## src/rtl/mips_alu_issue.sv

```systemverilog
// ID/EX issue register for a MIPS ALU: decodes the ALU opcode, selects and extends
// operands, and registers everything so every output comes straight from a flop.
module mips_alu_issue (
  input  logic        clk,
  input  logic        rst,
  input  logic        stall,
  input  logic        flush,
  input  logic        id_valid,
  input  logic [1:0]  alu_op,
  input  logic [5:0]  funct,
  input  logic        alu_src,
  input  logic [31:0] rs_data,
  input  logic [31:0] rt_data,
  input  logic [15:0] imm,
  input  logic [4:0]  rd_in,
  output logic        ex_valid,
  output logic [3:0]  alu_ctrl,
  output logic [31:0] in1,
  output logic [31:0] in2,
  output logic [4:0]  ex_rd,
  output logic        illegal_op
);

  localparam int unsigned DataW = 32;
  localparam int unsigned ImmW  = 16;
  localparam int unsigned CtrlW = 4;

  localparam logic [CtrlW-1:0] CtrlAnd = 4'd0;
  localparam logic [CtrlW-1:0] CtrlOr  = 4'd1;
  localparam logic [CtrlW-1:0] CtrlAdd = 4'd2;
  localparam logic [CtrlW-1:0] CtrlSub = 4'd6;
  localparam logic [CtrlW-1:0] CtrlSlt = 4'd7;
  localparam logic [CtrlW-1:0] CtrlNor = 4'd12;
  localparam logic [CtrlW-1:0] CtrlBad = 4'd15;

  logic [CtrlW-1:0] ctrl_c;
  logic             illegal_c;
  logic [DataW-1:0] imm_ext_c;
  logic [DataW-1:0] in2_c;

  // ALU control decode; unsupported R-type functs map to the null opcode
  always_comb begin
    ctrl_c    = CtrlAdd;
    illegal_c = 1'b0;
    unique case (alu_op)
      2'b00: ctrl_c = CtrlAdd;
      2'b01: ctrl_c = CtrlSub;
      2'b11: ctrl_c = CtrlOr;
      2'b10: begin
        unique case (funct)
          6'b100000: ctrl_c = CtrlAdd;
          6'b100010: ctrl_c = CtrlSub;
          6'b100100: ctrl_c = CtrlAnd;
          6'b100101: ctrl_c = CtrlOr;
          6'b100111: ctrl_c = CtrlNor;
          6'b101010: ctrl_c = CtrlSlt;
          default: begin
            ctrl_c    = CtrlBad;
            illegal_c = 1'b1;
          end
        endcase
      end
      default: ctrl_c = CtrlAdd;
    endcase
  end

  // ori takes a zero-extended immediate, everything else sign-extends
  always_comb begin
    imm_ext_c = {{(DataW-ImmW){imm[ImmW-1]}}, imm};
    if (alu_op == 2'b11) imm_ext_c = {{(DataW-ImmW){1'b0}}, imm};
    in2_c = alu_src ? imm_ext_c : rt_data;
  end

  // rst > flush > stall > load; rst and flush both load the bubble
  always_ff @(posedge clk) begin
    if (rst || flush) begin
      ex_valid   <= 1'b0;
      alu_ctrl   <= '0;
      in1        <= '0;
      in2        <= '0;
      ex_rd      <= '0;
      illegal_op <= 1'b0;
    end else if (!stall) begin
      ex_valid   <= id_valid;
      alu_ctrl   <= ctrl_c;
      in1        <= rs_data;
      in2        <= in2_c;
      ex_rd      <= rd_in;
      illegal_op <= id_valid & illegal_c;
    end
  end

endmodule

```

## config.mk

```make
export PLATFORM = ihp-sg13g2
export DESIGN_NAME = mips_alu_issue
export DESIGN_NICKNAME = d
export VERILOG_FILES = /design/src/rtl/mips_alu_issue.sv
export SDC_FILE = /design/constraint.sdc
export NUM_CORES = 1
export LEC_CHECK = 0
export BUFFER_PORTS_ARGS = -buffer_cell sg13g2_buf_2
export CORE_ASPECT_RATIO = 1.4
export CORE_UTILIZATION = 49
export DETAILED_ROUTE_END_ITERATION = 7
export PLACE_DENSITY_LB_ADDON = 0.2
export SLEW_MARGIN = 15
export SYNTH_ARGS = -nofsm -noshare
export SYNTH_HDL_FRONTEND = slang
export SYNTH_SLANG_ARGS = --single-unit
```

## constraint.sdc

```tcl
create_clock -name clk -period 0.95 [get_ports clk]
set_input_delay 0.19 -clock clk [delete_from_list [all_inputs] [get_ports clk]]
set_output_delay 0.19 -clock clk [all_outputs]
set_load 0.01 [all_outputs]
```

## Word level (Yosys, flattened, before mapping)

Index checks and enable logic that the tools add are counted.

| word-level totals | value |
|---|---|
| register bits after elaboration | 75 |
| bits in latches | 0 |
| memory bits (writable) | 0 |
| ROM bits | 0 |
| input bits | 99 |
| output and inout bits | 75 |
| word-level logic and storage cells | 25 |
| memories kept | 0 |

| cells by class | value |
|---|---|
| add/subtract/negate cells | 0 |
| multipliers | 0 |
| div/mod/pow operators | 0 |
| order comparisons | 0 |
| equal/unequal tests | 9 |
| shift-type cells | 0 |
| mux-type cells | 6 |
| bitwise logic cells | 1 |
| reductions and logical operators | 3 |

Operators with widths:

| kind | count |
|---|---|
| $mux W32 | 2 |
| $eq A6 B6 Y1 const B | 6 |
| $pmux W4 S6 | 1 |
| $pmux W4 S4 | 1 |
| $reduce_or A6 Y1 | 1 |
| $eq A2 B2 Y1 const B | 2 |
| $eq A2 B1 Y1 const B | 1 |
| $logic_not A2 Y1 | 1 |
| $mux W1 | 2 |
| $and A1 B1 Y1 | 1 |
| $logic_or A1 B1 Y1 | 1 |

## Depth between registers and ports, before layout

Gate-level depths: netlist of the first run.

| logic depth | value |
|---|---|
| depth in word-level cells | 5 |
| gate-level depth with buffers | 6 |
| gate-level depth less buffers | 4 |

## Least setup slack after synthesis of the first run

Ideal clock, no wire load.

| timing | value |
|---|---|
| path kind | input -> register |
| start point | in alu_src |
| end point | reg in2[21] |
| library setup time | 0.123 ns |
| arrival | 0.599 ns |
| required time | 0.827 ns |
| slack | 0.228 ns |
| stages on the path | 6 |
| buffers on the path | 2 |
| path through | buf_16 > nand2_2 > a21oi_2 > nor2_2 > buf_8 > a21oi_2 |

| between the ends | value |
|---|---|
| word-level cells in the longest chain between the ends | 1 |

Ends and longest elaborated chain:

| element | line | source |
|---|---|---|
| from (decl) | 11 | `input logic alu_src,` |
| $mux W32 | 71 | `in2_c = alu_src ? imm_ext_c : rt_data;` |
| to (signal assigned) | 87 | `in2 <= in2_c;` |
| to (decl) | 19 | `output logic [31:0] in2,` |

No other way between the ends.
A chain may end at the register's enable or synchronous reset.

## Final worst setup path of the first run

| timing | value |
|---|---|
| start point | reg in2[17] |
| end point | out in2[17] |

No word-level cell between the ends.

==> parameters.txt, run 1 <==
Parameter                              Value

Run status
  Outcome ... finished with violations
  Violations in the final reports ... fanout limit

Timing
  Peak Freq ... 1210 MHz
  Worst clock skew on the final layout ... 0 ns
  Post-route worst hold slack ... 0.0334 ns
  Number of max-fanout violations in the final report ... 1
  Fin crit share ... 0.869
  Transition time at the pin with the least slew margin ... 0.190 ns
  RSZ-0062 raised after global routing ... false
  Number of slew-limit violations in the final report ... 0
  Setup-violating endpoint count in the final report ... 0
  Slew Limit Headroom ... 0.924
  Hold violation count in the final report ... 0
  Setup tns final ... 0 ns
  Clock period minus final worst setup slack ... 0.826 ns

Logic synthesis
  Gate count of the mapped netlist ... 369
  Cell type with the largest total area after synthesis ... sg13g2_dfrbpq_1
  Leading cell type by number of instances after synthesis ... sg13g2_nand2_1
  Total of flip-flops plus latches after synthesis ... 75
  Sequential cell area fraction in the yosys report ... 0.571
  Ranking of synthesized cells by area ... sg13g2_dfrbpq_1 (57%), sg13g2_nand2_1 (12%), sg13g2_a21oi_1 (9.0%)
  Portion of synthesized cell area occupied by the leading cell type ... 0.571
  Count of different cell masters after synthesis ... 28
  Most used flip-flop cell after synthesis ... sg13g2_dfrbpq_1
  Ranking of synthesized cells by instance count ... sg13g2_nand2_1 (109), sg13g2_dfrbpq_1 (75), sg13g2_a21oi_1 (64), sg13g2_nand2b_1 (20), sg13g2_o21ai_1 (20)
  Cell area after technology mapping ... 6440 sq um
  Avg Cell Area, Syn ... 17.5 sq um
  Number of warnings issued by yosys ... 1

Clock tree
  Resize count post-CTS ... 0
  Worst-skew pair later-pin latency ... 0.33 ns
  Clock Tree Buf Depth ... 2
  Clk slew on worst S/H paths ... 0.03 ns
  Inserted Clock Buffers ... 17
  Post-CTS Setup Inserts ... 0
  TritonCTS clock tree ... done
  Total number of H-tree levels ... 4
  Clock root cell ... sg13g2_buf_4
  Hold bufs inserted after CTS ... 0
  Clk sinks ... 75

Die
  Number of ports placed on the die boundary ... 174
  Core area ... 12800 sq um
  Total Die Area ... 22500 sq um
  Std cell rows ... 35
  Die X-Extent ... 132 microns
  Well Taps ... 0
  Height of the chip ... 171 microns
  Initial core utilization ... 0.504

Drt
  Wire length on Metal2 ... 9.03 mm
  Metal3 wire length ... 6.41 mm
  Total Routed Length ... 15.8 mm
  WL per Instance ... 23.9 microns
  Routed length on Metal4 ... 314 microns
  Remaining antenna violation count after routing ... 0
  Average vias per placed instance ... 4.97
  Vias post-DR ... 3274
  Number of DRC markers in iteration 0 ... 140
  Number of search-and-repair iterations in the first detailed-routing pass ... 4
  Number of DRC violations after detailed routing ... 0

Global routing
  Total routing resource utilization after global routing ... 0.0968
  Global-route wire length before repair ... 23.6 mm
  Maximum number of pins on one net before global-route repair ... 17
  Total congestion overflow ... 0
  Via count of the first global-routing pass ... 3440
  Antenna violations before repair ... 0

Cells and area
  Layout filler cell count ... 622
  Layout overhead on the synthesized area ... 42.6%
  Number of antenna diodes ... 0
  Net total in the final layout ... 755
  Share of final-layout standard cells stronger than drive strength 1 ... 0.354

Pwr
  Final total power ... 7210 uW
  PD cells ... 785 nW/um^2
  Peak supply drop ... 34200 uV
  Reported leakage power ... 0.280 uW

Setup path
  Arrival time at the worst endpoint ... 0.64 ns
  Worst Path Max Fanout ... 2
  Minimum setup slack among reg-to-reg paths ... 0.42 ns
  Type of the worst setup path ... flip-flop to output port
  Gate family responsible for the most delay along the worst path ... flip-flops
  Worst EP required ... 0.76 ns
  Critical Path Source Type ... flip-flop
  WP buf/inv ... 1
  Cell breakdown of the critical path ... buf_2
  Cell with the largest stage delay on the worst path ... sg13g2_dfrbpq_1
  Largest incremental delay on the critical path ... 0.20 ns
  Element type at the critical path end ... output port

Placed design
  RePlAce Congestion ... 0.599
  Placed wire-length estimate after detailed placement ... 13.1 mm
  Number of input and output port buffers inserted ... 173

Hold path
  Min-Delay Path Class ... input pin to flip-flop

Run
  Max-cap violations ... 0
## area by class of cell
class,instances,area [sq um],share of cell area
clock inverters,5,27.2,0.00296
tie cells,75,544,0.0593
repair buffers,221,2120,0.231
flip-flops and latches,75,3670,0.400
multi-input cells,262,2400,0.261
clock buffers,17,392,0.0427
inverters,4,23.6,0.00257
## worst paths after layout
check,start,to,cells after the start
min,rs_data[16],in1[16]$_SDFFE_PP0N_,3
max,in2[17]$_SDFFE_PP0N_,in2[17],1
max reg2reg,alu_ctrl[0]$_SDFFE_PP0N_,alu_ctrl[0]$_SDFFE_PP0N_,2
min reg2reg,in1[16]$_SDFFE_PP0N_,in1[16]$_SDFFE_PP0N_,2
## registers in the layout, indices dropped and copies added, names as in the netlist
| name | count |
|---|---|
| ex_rd | 5 |
| in2 | 32 |
| illegal_op | 1 |
| alu_ctrl | 4 |
| ex_valid | 1 |
| in1 | 32 |
## routing by layer
| layer | up-vias | share of wire | global-route usage |
|---|---|---|---|
| Metal1 | 1795 | - | - |
| Metal2 | 1415 | 0.57 | 0.263 |
| Metal3 | 64 | 0.41 | 0.140 |
| Metal4 | 0 | 0.020 | 0 |
| Metal5 | - | 0 | 0 |
## cells by family (layout without fill, tap and decap cells)
kind of cell              after synthesis  after routing  synth area share
buffers and inverters                  31            247            0.0555
DFF                                    75             75             0.571
AOI/OAI and AO/OA                      97             97             0.147
and+or+nand+nor                       149            149             0.180
muxes                                  15             15            0.0431
other                                   1             75           0.00113
xor gates and xnor gates                1              1           0.00225
## stage by stage
step / utilization / worst slack (ns) / instances / area (sq um)
2_1_floorplan: - / 0.228 / 443 / 6980
3_3_place_gp: 0.685 / 0.0351 / 635 / 8750
3_5_place_dp: 0.687 / -0.150 / 637 / 8760
4_1_cts: 0.719 / 0.108 / 659 / 9180
5_1_grt: 0.719 / 0.0769 / 659 / 9180
6_report: 0.719 / 0.124 / 659 / 9180
## cells in the final DEF, fill, tap and decap left out
cell             synthesis  final
sg13g2_mux2_1           12     12
sg13g2_nand2_1         109    109
sg13g2_a221oi_1          1      1
sg13g2_inv_1             3      8
sg13g2_buf_8             4     25
sg13g2_nand2b_1         20     20
sg13g2_nor2b_2           1      1
sg13g2_nor2_1            6      6
sg13g2_tiehi             1     75
sg13g2_nand3_1           3      3
sg13g2_nor2_2            1      1
sg13g2_o21ai_1          20     20
sg13g2_buf_1             3     23
sg13g2_or2_1             1      1
sg13g2_mux2_2            3      3
sg13g2_dfrbpq_1         75     75
sg13g2_and2_1            2      2
sg13g2_buf_2            19    184
sg13g2_a22oi_1           1      1
sg13g2_a21oi_1          64     64
sg13g2_nand4_1           3      3
sg13g2_a21oi_2          11     11
sg13g2_and4_1            1      1
sg13g2_inv_2             1      1
sg13g2_buf_4             0      6
sg13g2_xor2_1            1      1
sg13g2_nor2b_1           1      1
sg13g2_nand2_2           1      1
## report_power, final
part / total (uW) / internal, uW / switching, uW
logic: 650 / 324 / 326
registers: 4430 / 4400 / 34.1
clock network: 2130 / 1280 / 842
total: 7210 / 6000 / 1200
Note: power is estimated with default switching activity, not from simulation.
==> run 2, diff against run 1 <==
==> constraint.sdc (replaced) <==
create_clock -name clk -period 0.95 [get_ports clk]
set_input_delay 0.1425 -clock clk [delete_from_list [all_inputs] [get_ports clk]]
set_output_delay 0.1425 -clock clk [all_outputs]
set_load 0.01 [all_outputs]
==> parameters.txt, run 2 (same netlist as run 1, synthesis figures left out) <==
Parameter                              Value

Die
  Std cell rows ... 35 (unchanged)
  Core area ... 12800 sq um (unchanged)
  Total Die Area ... 22500 sq um (unchanged)
  Well Taps ... 0 (unchanged)
  Die X-Extent ... 132 microns (unchanged)
  Height of the chip ... 171 microns (unchanged)
  Number of ports placed on the die boundary ... 174 (unchanged)
  Initial core utilization ... 0.504 (unchanged)

Timing
  Post-route worst hold slack ... 0.0119 ns (was 0.0334 ns)
  Peak Freq ... 1290 MHz (was 1210 MHz)
  Fin crit share ... 0.814 (was 0.869)
  Clock period minus final worst setup slack ... 0.773 ns (was 0.826 ns)
  Setup-violating endpoint count in the final report ... 0 (unchanged)
  RSZ-0062 raised after global routing ... false (unchanged)
  Transition time at the pin with the least slew margin ... 0.257 ns (was 0.190 ns)
  Slew Limit Headroom ... 0.898 (was 0.924)
  Number of slew-limit violations in the final report ... 0 (unchanged)
  Setup tns final ... 0 ns (unchanged)
  Number of max-fanout violations in the final report ... 1 (unchanged)
  Hold violation count in the final report ... 0 (unchanged)
  Worst clock skew on the final layout ... 0 ns (unchanged)

Cells and area
  Share of final-layout standard cells stronger than drive strength 1 ... 0.321 (was 0.354)
  Commonest non-fill, non-tap cell in the layout ... sg13g2_buf_2 (unchanged)
  Number of antenna diodes ... 0 (unchanged)
  Biggest regs ... in1 (32), in2 (32), ex_rd (5) (unchanged)
  Leading cell types in the layout, fill and taps excluded ... sg13g2_buf_2 (182), sg13g2_nand2_1 (109), sg13g2_dfrbpq_1 (75), sg13g2_tiehi (75), sg13g2_a21oi_1 (64) (was sg13g2_buf_2 (184), sg13g2_nand2_1 (109), sg13g2_dfrbpq_1 (75), sg13g2_tiehi (75), sg13g2_a21oi_1 (64))
  Net total in the final layout ... 803 (was 755)
  Post-route cell area ... 9940 sq um (was 9180 sq um)
  Layout overhead on the synthesized area ... 54.4% (was 42.6%)
  End-of-flow core utilization ... 0.779 (was 0.719)

Clock tree
  TritonCTS clock tree ... done (unchanged)
  Clock root cell ... sg13g2_buf_4 (unchanged)
  Resize count post-CTS ... 0 (unchanged)
  Clk sinks ... 75 (unchanged)
  Total number of H-tree levels ... 4 (unchanged)
  Clock Tree Buf Depth ... 2 (unchanged)
  Clk slew on worst S/H paths ... 0.03 ns (about the same)
  Inserted Clock Buffers ... 17 (unchanged)
  Worst-skew pair later-pin latency ... 0.33 ns (about the same)

Setup path
  Arrival time at the worst endpoint ... 0.63 ns (was 0.64 ns)
  R2R Path End ... in2[31]$_SDFFE_PP0N_ (was alu_ctrl[0]$_SDFFE_PP0N_)
  Worst EP required ... 0.81 ns (was 0.76 ns)
  Critical Path Source Type ... flip-flop (unchanged)
  Element type at the critical path end ... output port (unchanged)
  Origin of the critical flop-to-flop path ... in2[31]$_SDFFE_PP0N_ (was alu_ctrl[0]$_SDFFE_PP0N_)
  Cell breakdown of the critical path ... buf_2 (unchanged)
  Register-to-Register Path Depth ... 2 (unchanged)
  Minimum setup slack among reg-to-reg paths ... 0.42 ns (about the same)
  Cell with the largest stage delay on the worst path ... sg13g2_dfrbpq_1 (unchanged)
  Type of the worst setup path ... flip-flop to output port (unchanged)
  Largest incremental delay on the critical path ... 0.20 ns (about the same)
  WP buf/inv ... 1 (unchanged)
  Worst Path Max Fanout ... 2 (unchanged)
  Gate family responsible for the most delay along the worst path ... flip-flops (unchanged)

Drt
  Metal3 wire length ... 6.67 mm (was 6.41 mm)
  Vias post-DR ... 3541 (was 3274)
  Total Routed Length ... 16.9 mm (was 15.8 mm)
  Number of DRC markers in iteration 0 ... 173 (was 140)
  Number of DRC violations after detailed routing ... 0 (unchanged)
  WL per Instance ... 23.9 microns (about the same)
  Wire length on Metal2 ... 9.77 mm (was 9.03 mm)
  Average vias per placed instance ... 5.01 (was 4.97)
  Remaining antenna violation count after routing ... 0 (unchanged)
  Number of search-and-repair iterations in the first detailed-routing pass ... 4 (unchanged)
  Routed length on Metal4 ... 483 microns (was 314 microns)

Run
  Max-cap violations ... 0 (unchanged)

Global routing
  Global-route wire length before repair ... 25.5 mm (was 23.6 mm)
  Total routing resource utilization after global routing ... 0.104 (was 0.0968)
  Antenna violations before repair ... 0 (unchanged)
  Via count of the first global-routing pass ... 3701 (was 3440)
  Maximum number of pins on one net before global-route repair ... 17 (unchanged)
  Total congestion overflow ... 0 (unchanged)

Placed design
  Number of input and output port buffers inserted ... 173 (unchanged)
  RePlAce Congestion ... 0.608 (was 0.599)
  Placed Instance Area ... 8670 sq um (was 8760 sq um)
  Placed wire-length estimate after detailed placement ... 12.9 mm (was 13.1 mm)

Pwr
  Peak supply drop ... 10100 uV (was 34200 uV)
  Final total power ... 7330 uW (was 7210 uW)
  Reported leakage power ... 0.256 uW (was 0.280 uW)
  PD cells ... 738 nW/um^2 (was 785 nW/um^2)

Hold path
  Origin of the worst min-delay path ... rs_data[11] (was rs_data[16])
  Depth of the worst hold-timing path ... 3 (unchanged)
  Min-Delay Path Class ... input pin to flip-flop (unchanged)
  Hold-critical path endpoint ... in1[11]$_SDFFE_PP0N_ (was in1[16]$_SDFFE_PP0N_)

Run status
  Outcome ... finished with violations (unchanged)
  Violations in the final reports ... fanout limit (unchanged)
-- run 2: cell types whose count changed in the layout (fill, tap and decap cells not counted) --
| cell | delta |
|---|---|
| sg13g2_buf_1 | +2 |
| sg13g2_buf_8 | -3 |
| sg13g2_dlygate4sd3_1 | +52 |
| sg13g2_buf_2 | -2 |
| sg13g2_buf_4 | -1 |
-- run 2: cell type report --
type / count / area, sq um
clock buffer: 17 / 392
clock inverter: 5 / 27.2
fill: 545 / 2820
inverter: 4 / 23.6
multi-input combinational: 262 / 2400
sequential: 75 / 3670
tie: 75 / 544
timing repair buffer: 269 / 2880
-- run 2: report_power, final --
part | switching, uW | total, uW | internal (uW)
combinational | 351 | 775 | 424
sequential | 35.5 | 4430 | 4400
clock | 844 | 2130 | 1280
-- run 2: worst reg2reg max path: stages (launching register included) --
cell and delay (ns):
sg13g2_dfrbpq_1 0.19, sg13g2_o21ai_1 0.09, sg13g2_a21oi_1 0.11
-- run 2: per-layer routing --
| layer | part of all wire | GRT usage |
|---|---|---|
| Metal2 | 0.58 | 0.289 |
| Metal3 | 0.39 | 0.143 |
| Metal4 | 0.029 | 0.00488 |
| Metal5 | 0 | 0 |
-- run 2: stage by stage --
step / setup slack [ns] / std cells
after global routing: 0.125 / 707
after detailed placement: 0.0368 / 633
after floorplan: 0.276 / 443
after CTS: 0.159 / 706
after global placement: 0.0809 / 633
final: 0.177 / 707
-- run 2: worst max-delay path by stage --
stage,cells past startpoint,from,end
floorplan,6,alu_src,in2[21]$_SDFFE_PP0N_
global placement,6,stall,in1[11]$_SDFFE_PP0N_
detailed placement,6,stall,in1[8]$_SDFFE_PP0N_
CTS,1,in1[16]$_SDFFE_PP0N_,in1[16]
global route,1,in1[19]$_SDFFE_PP0N_,in1[19]
finish,1,in2[18]$_SDFFE_PP0N_,in2[18]
-- run 2: repair_timing --
action,CTS,global route
hold buffers,51,1
setup buffers,0,0
hold endpoints to repair,51,1
==> run 3, diff against run 2 <==
Clock period 0.95 ns to 0.8 ns, I/O delays scaled along.
==> parameters.txt, run 3 (same netlist as run 1, synthesis figures left out) <==
Parameter                              Value

Setup path
  R2R Path End ... alu_ctrl[0]$_SDFFE_PP0N_ (was in2[31]$_SDFFE_PP0N_)
  Arrival time at the worst endpoint ... 0.63 ns (about the same)
  Element type at the critical path end ... output port (unchanged)
  Cell with the largest stage delay on the worst path ... sg13g2_dfrbpq_1 (unchanged)
  Worst EP required ... 0.68 ns (was 0.81 ns)
  Worst Path Max Fanout ... 2 (unchanged)
  Critical Path Source Type ... flip-flop (unchanged)
  Gate family responsible for the most delay along the worst path ... flip-flops (unchanged)
  Cell breakdown of the critical path ... buf_2 (unchanged)
  Type of the worst setup path ... flip-flop to output port (unchanged)
  Minimum setup slack among reg-to-reg paths ... 0.27 ns (was 0.42 ns)
  Largest incremental delay on the critical path ... 0.20 ns (about the same)
  Register-to-Register Path Depth ... 2 (unchanged)
  WP buf/inv ... 1 (unchanged)
  Origin of the critical flop-to-flop path ... alu_ctrl[0]$_SDFFE_PP0N_ (was in2[31]$_SDFFE_PP0N_)

Timing
  Worst Slack Setup Final ... 0.0468 ns (was 0.177 ns)
  RSZ-0062 raised after global routing ... false (unchanged)
  Fin crit share ... 0.942
  Number of max-fanout violations in the final report ... 1 (unchanged)
  Worst clock skew on the final layout ... 0 ns (unchanged)
  Setup-violating endpoint count in the final report ... 0 (unchanged)
  Transition time at the pin with the least slew margin ... 0.190 ns (was 0.257 ns)
  Slew Limit Headroom ... 0.924 (was 0.898)
  Peak Freq ... 1330 MHz
  Hold violation count in the final report ... 0 (unchanged)
  Post-route worst hold slack ... 0.0236 ns (was 0.0119 ns)
  Number of slew-limit violations in the final report ... 0 (unchanged)
  Setup tns final ... 0 ns (unchanged)
  Clock period minus final worst setup slack ... 0.753 ns

Die
  Initial core utilization ... 0.504 (unchanged)
  Std cell rows ... 35 (unchanged)
  Height of the chip ... 171 microns (unchanged)
  Total Die Area ... 22500 sq um (unchanged)
  Die X-Extent ... 132 microns (unchanged)
  Number of ports placed on the die boundary ... 174 (unchanged)
  Core area ... 12800 sq um (unchanged)
  Well Taps ... 0 (unchanged)

Drt
  WL per Instance ... 23.8 microns (was 23.9 microns)
  Number of DRC violations after detailed routing ... 0 (unchanged)
  Number of search-and-repair iterations in the first detailed-routing pass ... 4 (unchanged)
  Remaining antenna violation count after routing ... 0 (unchanged)
  Total Routed Length ... 17.2 mm (was 16.9 mm)
  Vias post-DR ... 3562 (was 3541)
  Number of DRC markers in iteration 0 ... 197 (was 173)
  Average vias per placed instance ... 4.93 (was 5.01)

Clock tree
  Total number of H-tree levels ... 4 (unchanged)
  Clock root cell ... sg13g2_buf_4 (unchanged)
  Clk slew on worst S/H paths ... 0.03 ns (about the same)
  Worst-skew pair later-pin latency ... 0.33 ns (about the same)
  Clock Tree Buf Depth ... 2 (unchanged)
  Inserted Clock Buffers ... 17 (unchanged)
  Clk sinks ... 75 (unchanged)
  TritonCTS clock tree ... done (unchanged)

Global routing
  Global-route wire length before repair ... 26.3 mm (was 25.5 mm)
  Total congestion overflow ... 0 (unchanged)
  Via count of the first global-routing pass ... 3793 (was 3701)
  Total routing resource utilization after global routing ... 0.106 (was 0.104)
  Maximum number of pins on one net before global-route repair ... 17 (unchanged)
  Antenna violations before repair ... 0 (unchanged)

Hold path
  Depth of the worst hold-timing path ... 3 (unchanged)
  Origin of the worst min-delay path ... alu_op[1] (was rs_data[11])
  Min-Delay Path Class ... input pin to flip-flop (unchanged)
  Hold-critical path endpoint ... alu_ctrl[0]$_SDFFE_PP0N_ (was in1[11]$_SDFFE_PP0N_)

Pwr
  Sequential group share of total power ... 0.602 (was 0.604)
  Peak supply drop ... 11900 uV (was 10100 uV)
  Share of total power in combinational logic ... 0.112 (was 0.106)
  Fraction of power consumed by the clock network ... 0.286 (was 0.290)
  Reported leakage power ... 0.243 uW (was 0.256 uW)
  Switch share ... 0.166 (was 0.168)
  PD cells ... 856 nW/um^2 (was 738 nW/um^2)
  Switching power summed over all nets ... 1450 uW (was 1230 uW)
  Cell-internal power ... 7300 uW (was 6100 uW)

Placed design
  RePlAce Congestion ... 0.602 (was 0.608)
  Placed wire-length estimate after detailed placement ... 12.9 mm (about the same)
  Number of input and output port buffers inserted ... 173 (unchanged)
  Place WS ... -0.213 ns (was 0.0368 ns)
  Number of cells after detailed placement ... 645 (was 633)
  Placed Instance Area ... 8890 sq um (was 8670 sq um)

Cells and area
  Layout overhead on the synthesized area ... 58.6% (was 54.4%)
  Biggest regs ... in1 (32), in2 (32), ex_rd (5) (unchanged)
  Post-route cell area ... 10200 sq um (was 9940 sq um)
  Commonest non-fill, non-tap cell in the layout ... sg13g2_buf_2 (unchanged)
  Number of antenna diodes ... 0 (unchanged)
  Register area ... 3680 sq um (was 3670 sq um)
  Layout filler cell count ... 529 (was 545)
  Area taken by multi-input logic gates ... 2400 sq um (unchanged)
  Leading cell types in the layout, fill and taps excluded ... sg13g2_buf_2 (186), sg13g2_nand2_1 (109), sg13g2_tiehi (75), sg13g2_dfrbpq_1 (73), sg13g2_a21oi_1 (64) (was sg13g2_buf_2 (182), sg13g2_nand2_1 (109), sg13g2_dfrbpq_1 (75), sg13g2_tiehi (75), sg13g2_a21oi_1 (64))
  Net total in the final layout ... 818 (was 803)
  Final cell count without fillers ... 722 (was 707)
  Share of final-layout standard cells stronger than drive strength 1 ... 0.335 (was 0.321)

Run
  Max-cap violations ... 0 (unchanged)

Run status
  Violations in the final reports ... fanout limit (unchanged)
  Outcome ... finished with violations (unchanged)
==> run 3: cell count changes in the layout (fill, tap and decap cells not counted) <==
cell,previous run,this run
sg13g2_dfrbpq_1,75,73
sg13g2_buf_16,0,1
sg13g2_buf_4,5,10
sg13g2_dfrbpq_2,0,2
sg13g2_buf_2,182,186
sg13g2_buf_8,22,25
sg13g2_buf_1,25,24
sg13g2_dlygate4sd3_1,52,55
==> run 3: worst max path at each step <==
stage | from | endpoint | slack [ns] | cells past startpoint
after floorplan | alu_src | in2[21]$_SDFFE_PP0N_ | 0.15 | 6
after global placement | stall | in2[5]$_SDFFE_PP0N_ | -0.001 | 5
after detailed placement | stall | ex_rd[3]$_SDFFE_PP0N_ | -0.21 | 6
after CTS | alu_ctrl[1]$_SDFFE_PP0N_ | alu_ctrl[1] | 0.04 | 1
after global routing | ex_rd[4]$_SDFFE_PP0N_ | ex_rd[4] | 0.005 | 1
final | alu_ctrl[0]$_SDFFE_PP0N_ | alu_ctrl[0] | 0.05 | 1
==> run 3: layout make-up <==
cell class / count / share of cell area
Multi-Input combinational cell: 262 / 0.235
Timing Repair Buffer: 284 / 0.308
Sequential cell: 75 / 0.360
Tie cell: 75 / 0.0533
Inverter: 4 / 0.00231
Clock buffer: 17 / 0.0384
Clock inverter: 5 / 0.00266
==> run 3: per-stage QoR <==
step                 util  total power [uW]
floorplan               -              5690
global placement    0.696              6080
detailed placement  0.697              6100
CTS                 0.799              8760
global route        0.800              9020
finish              0.800              8740
==> run 3: power by group through the flow <==
stage | logic, uW | clock network [uW] | registers (uW)
after floorplan | 357 | 0 | 5330
after global placement | 770 | 0 | 5310
after detailed placement | 788 | 0 | 5310
after CTS | 954 | 2540 | 5260
after global routing | 1060 | 2690 | 5270
final | 979 | 2500 | 5270
==> run 3: routing by layer <==
metal / vias up / wire length [microns] / track usage / share of wire
Metal1: 1917 / - / - / -
Metal3: 50 / 6890 / 0.153 / 0.40
Metal5: - / 0 / 0 / 0
Metal2: 1595 / 9940 / 0.287 / 0.58
Metal4: 0 / 344 / 0.00361 / 0.020
==> run 3: what timing repair did <==
item / 4_1_cts / 5_1_grt
hold buffers: 54 / 1
endpoints found under the setup margin: 0 / 2
endpoints found under the hold margin: 55 / 1
setup buffers: 0 / 0
resized for setup: 0 / 2
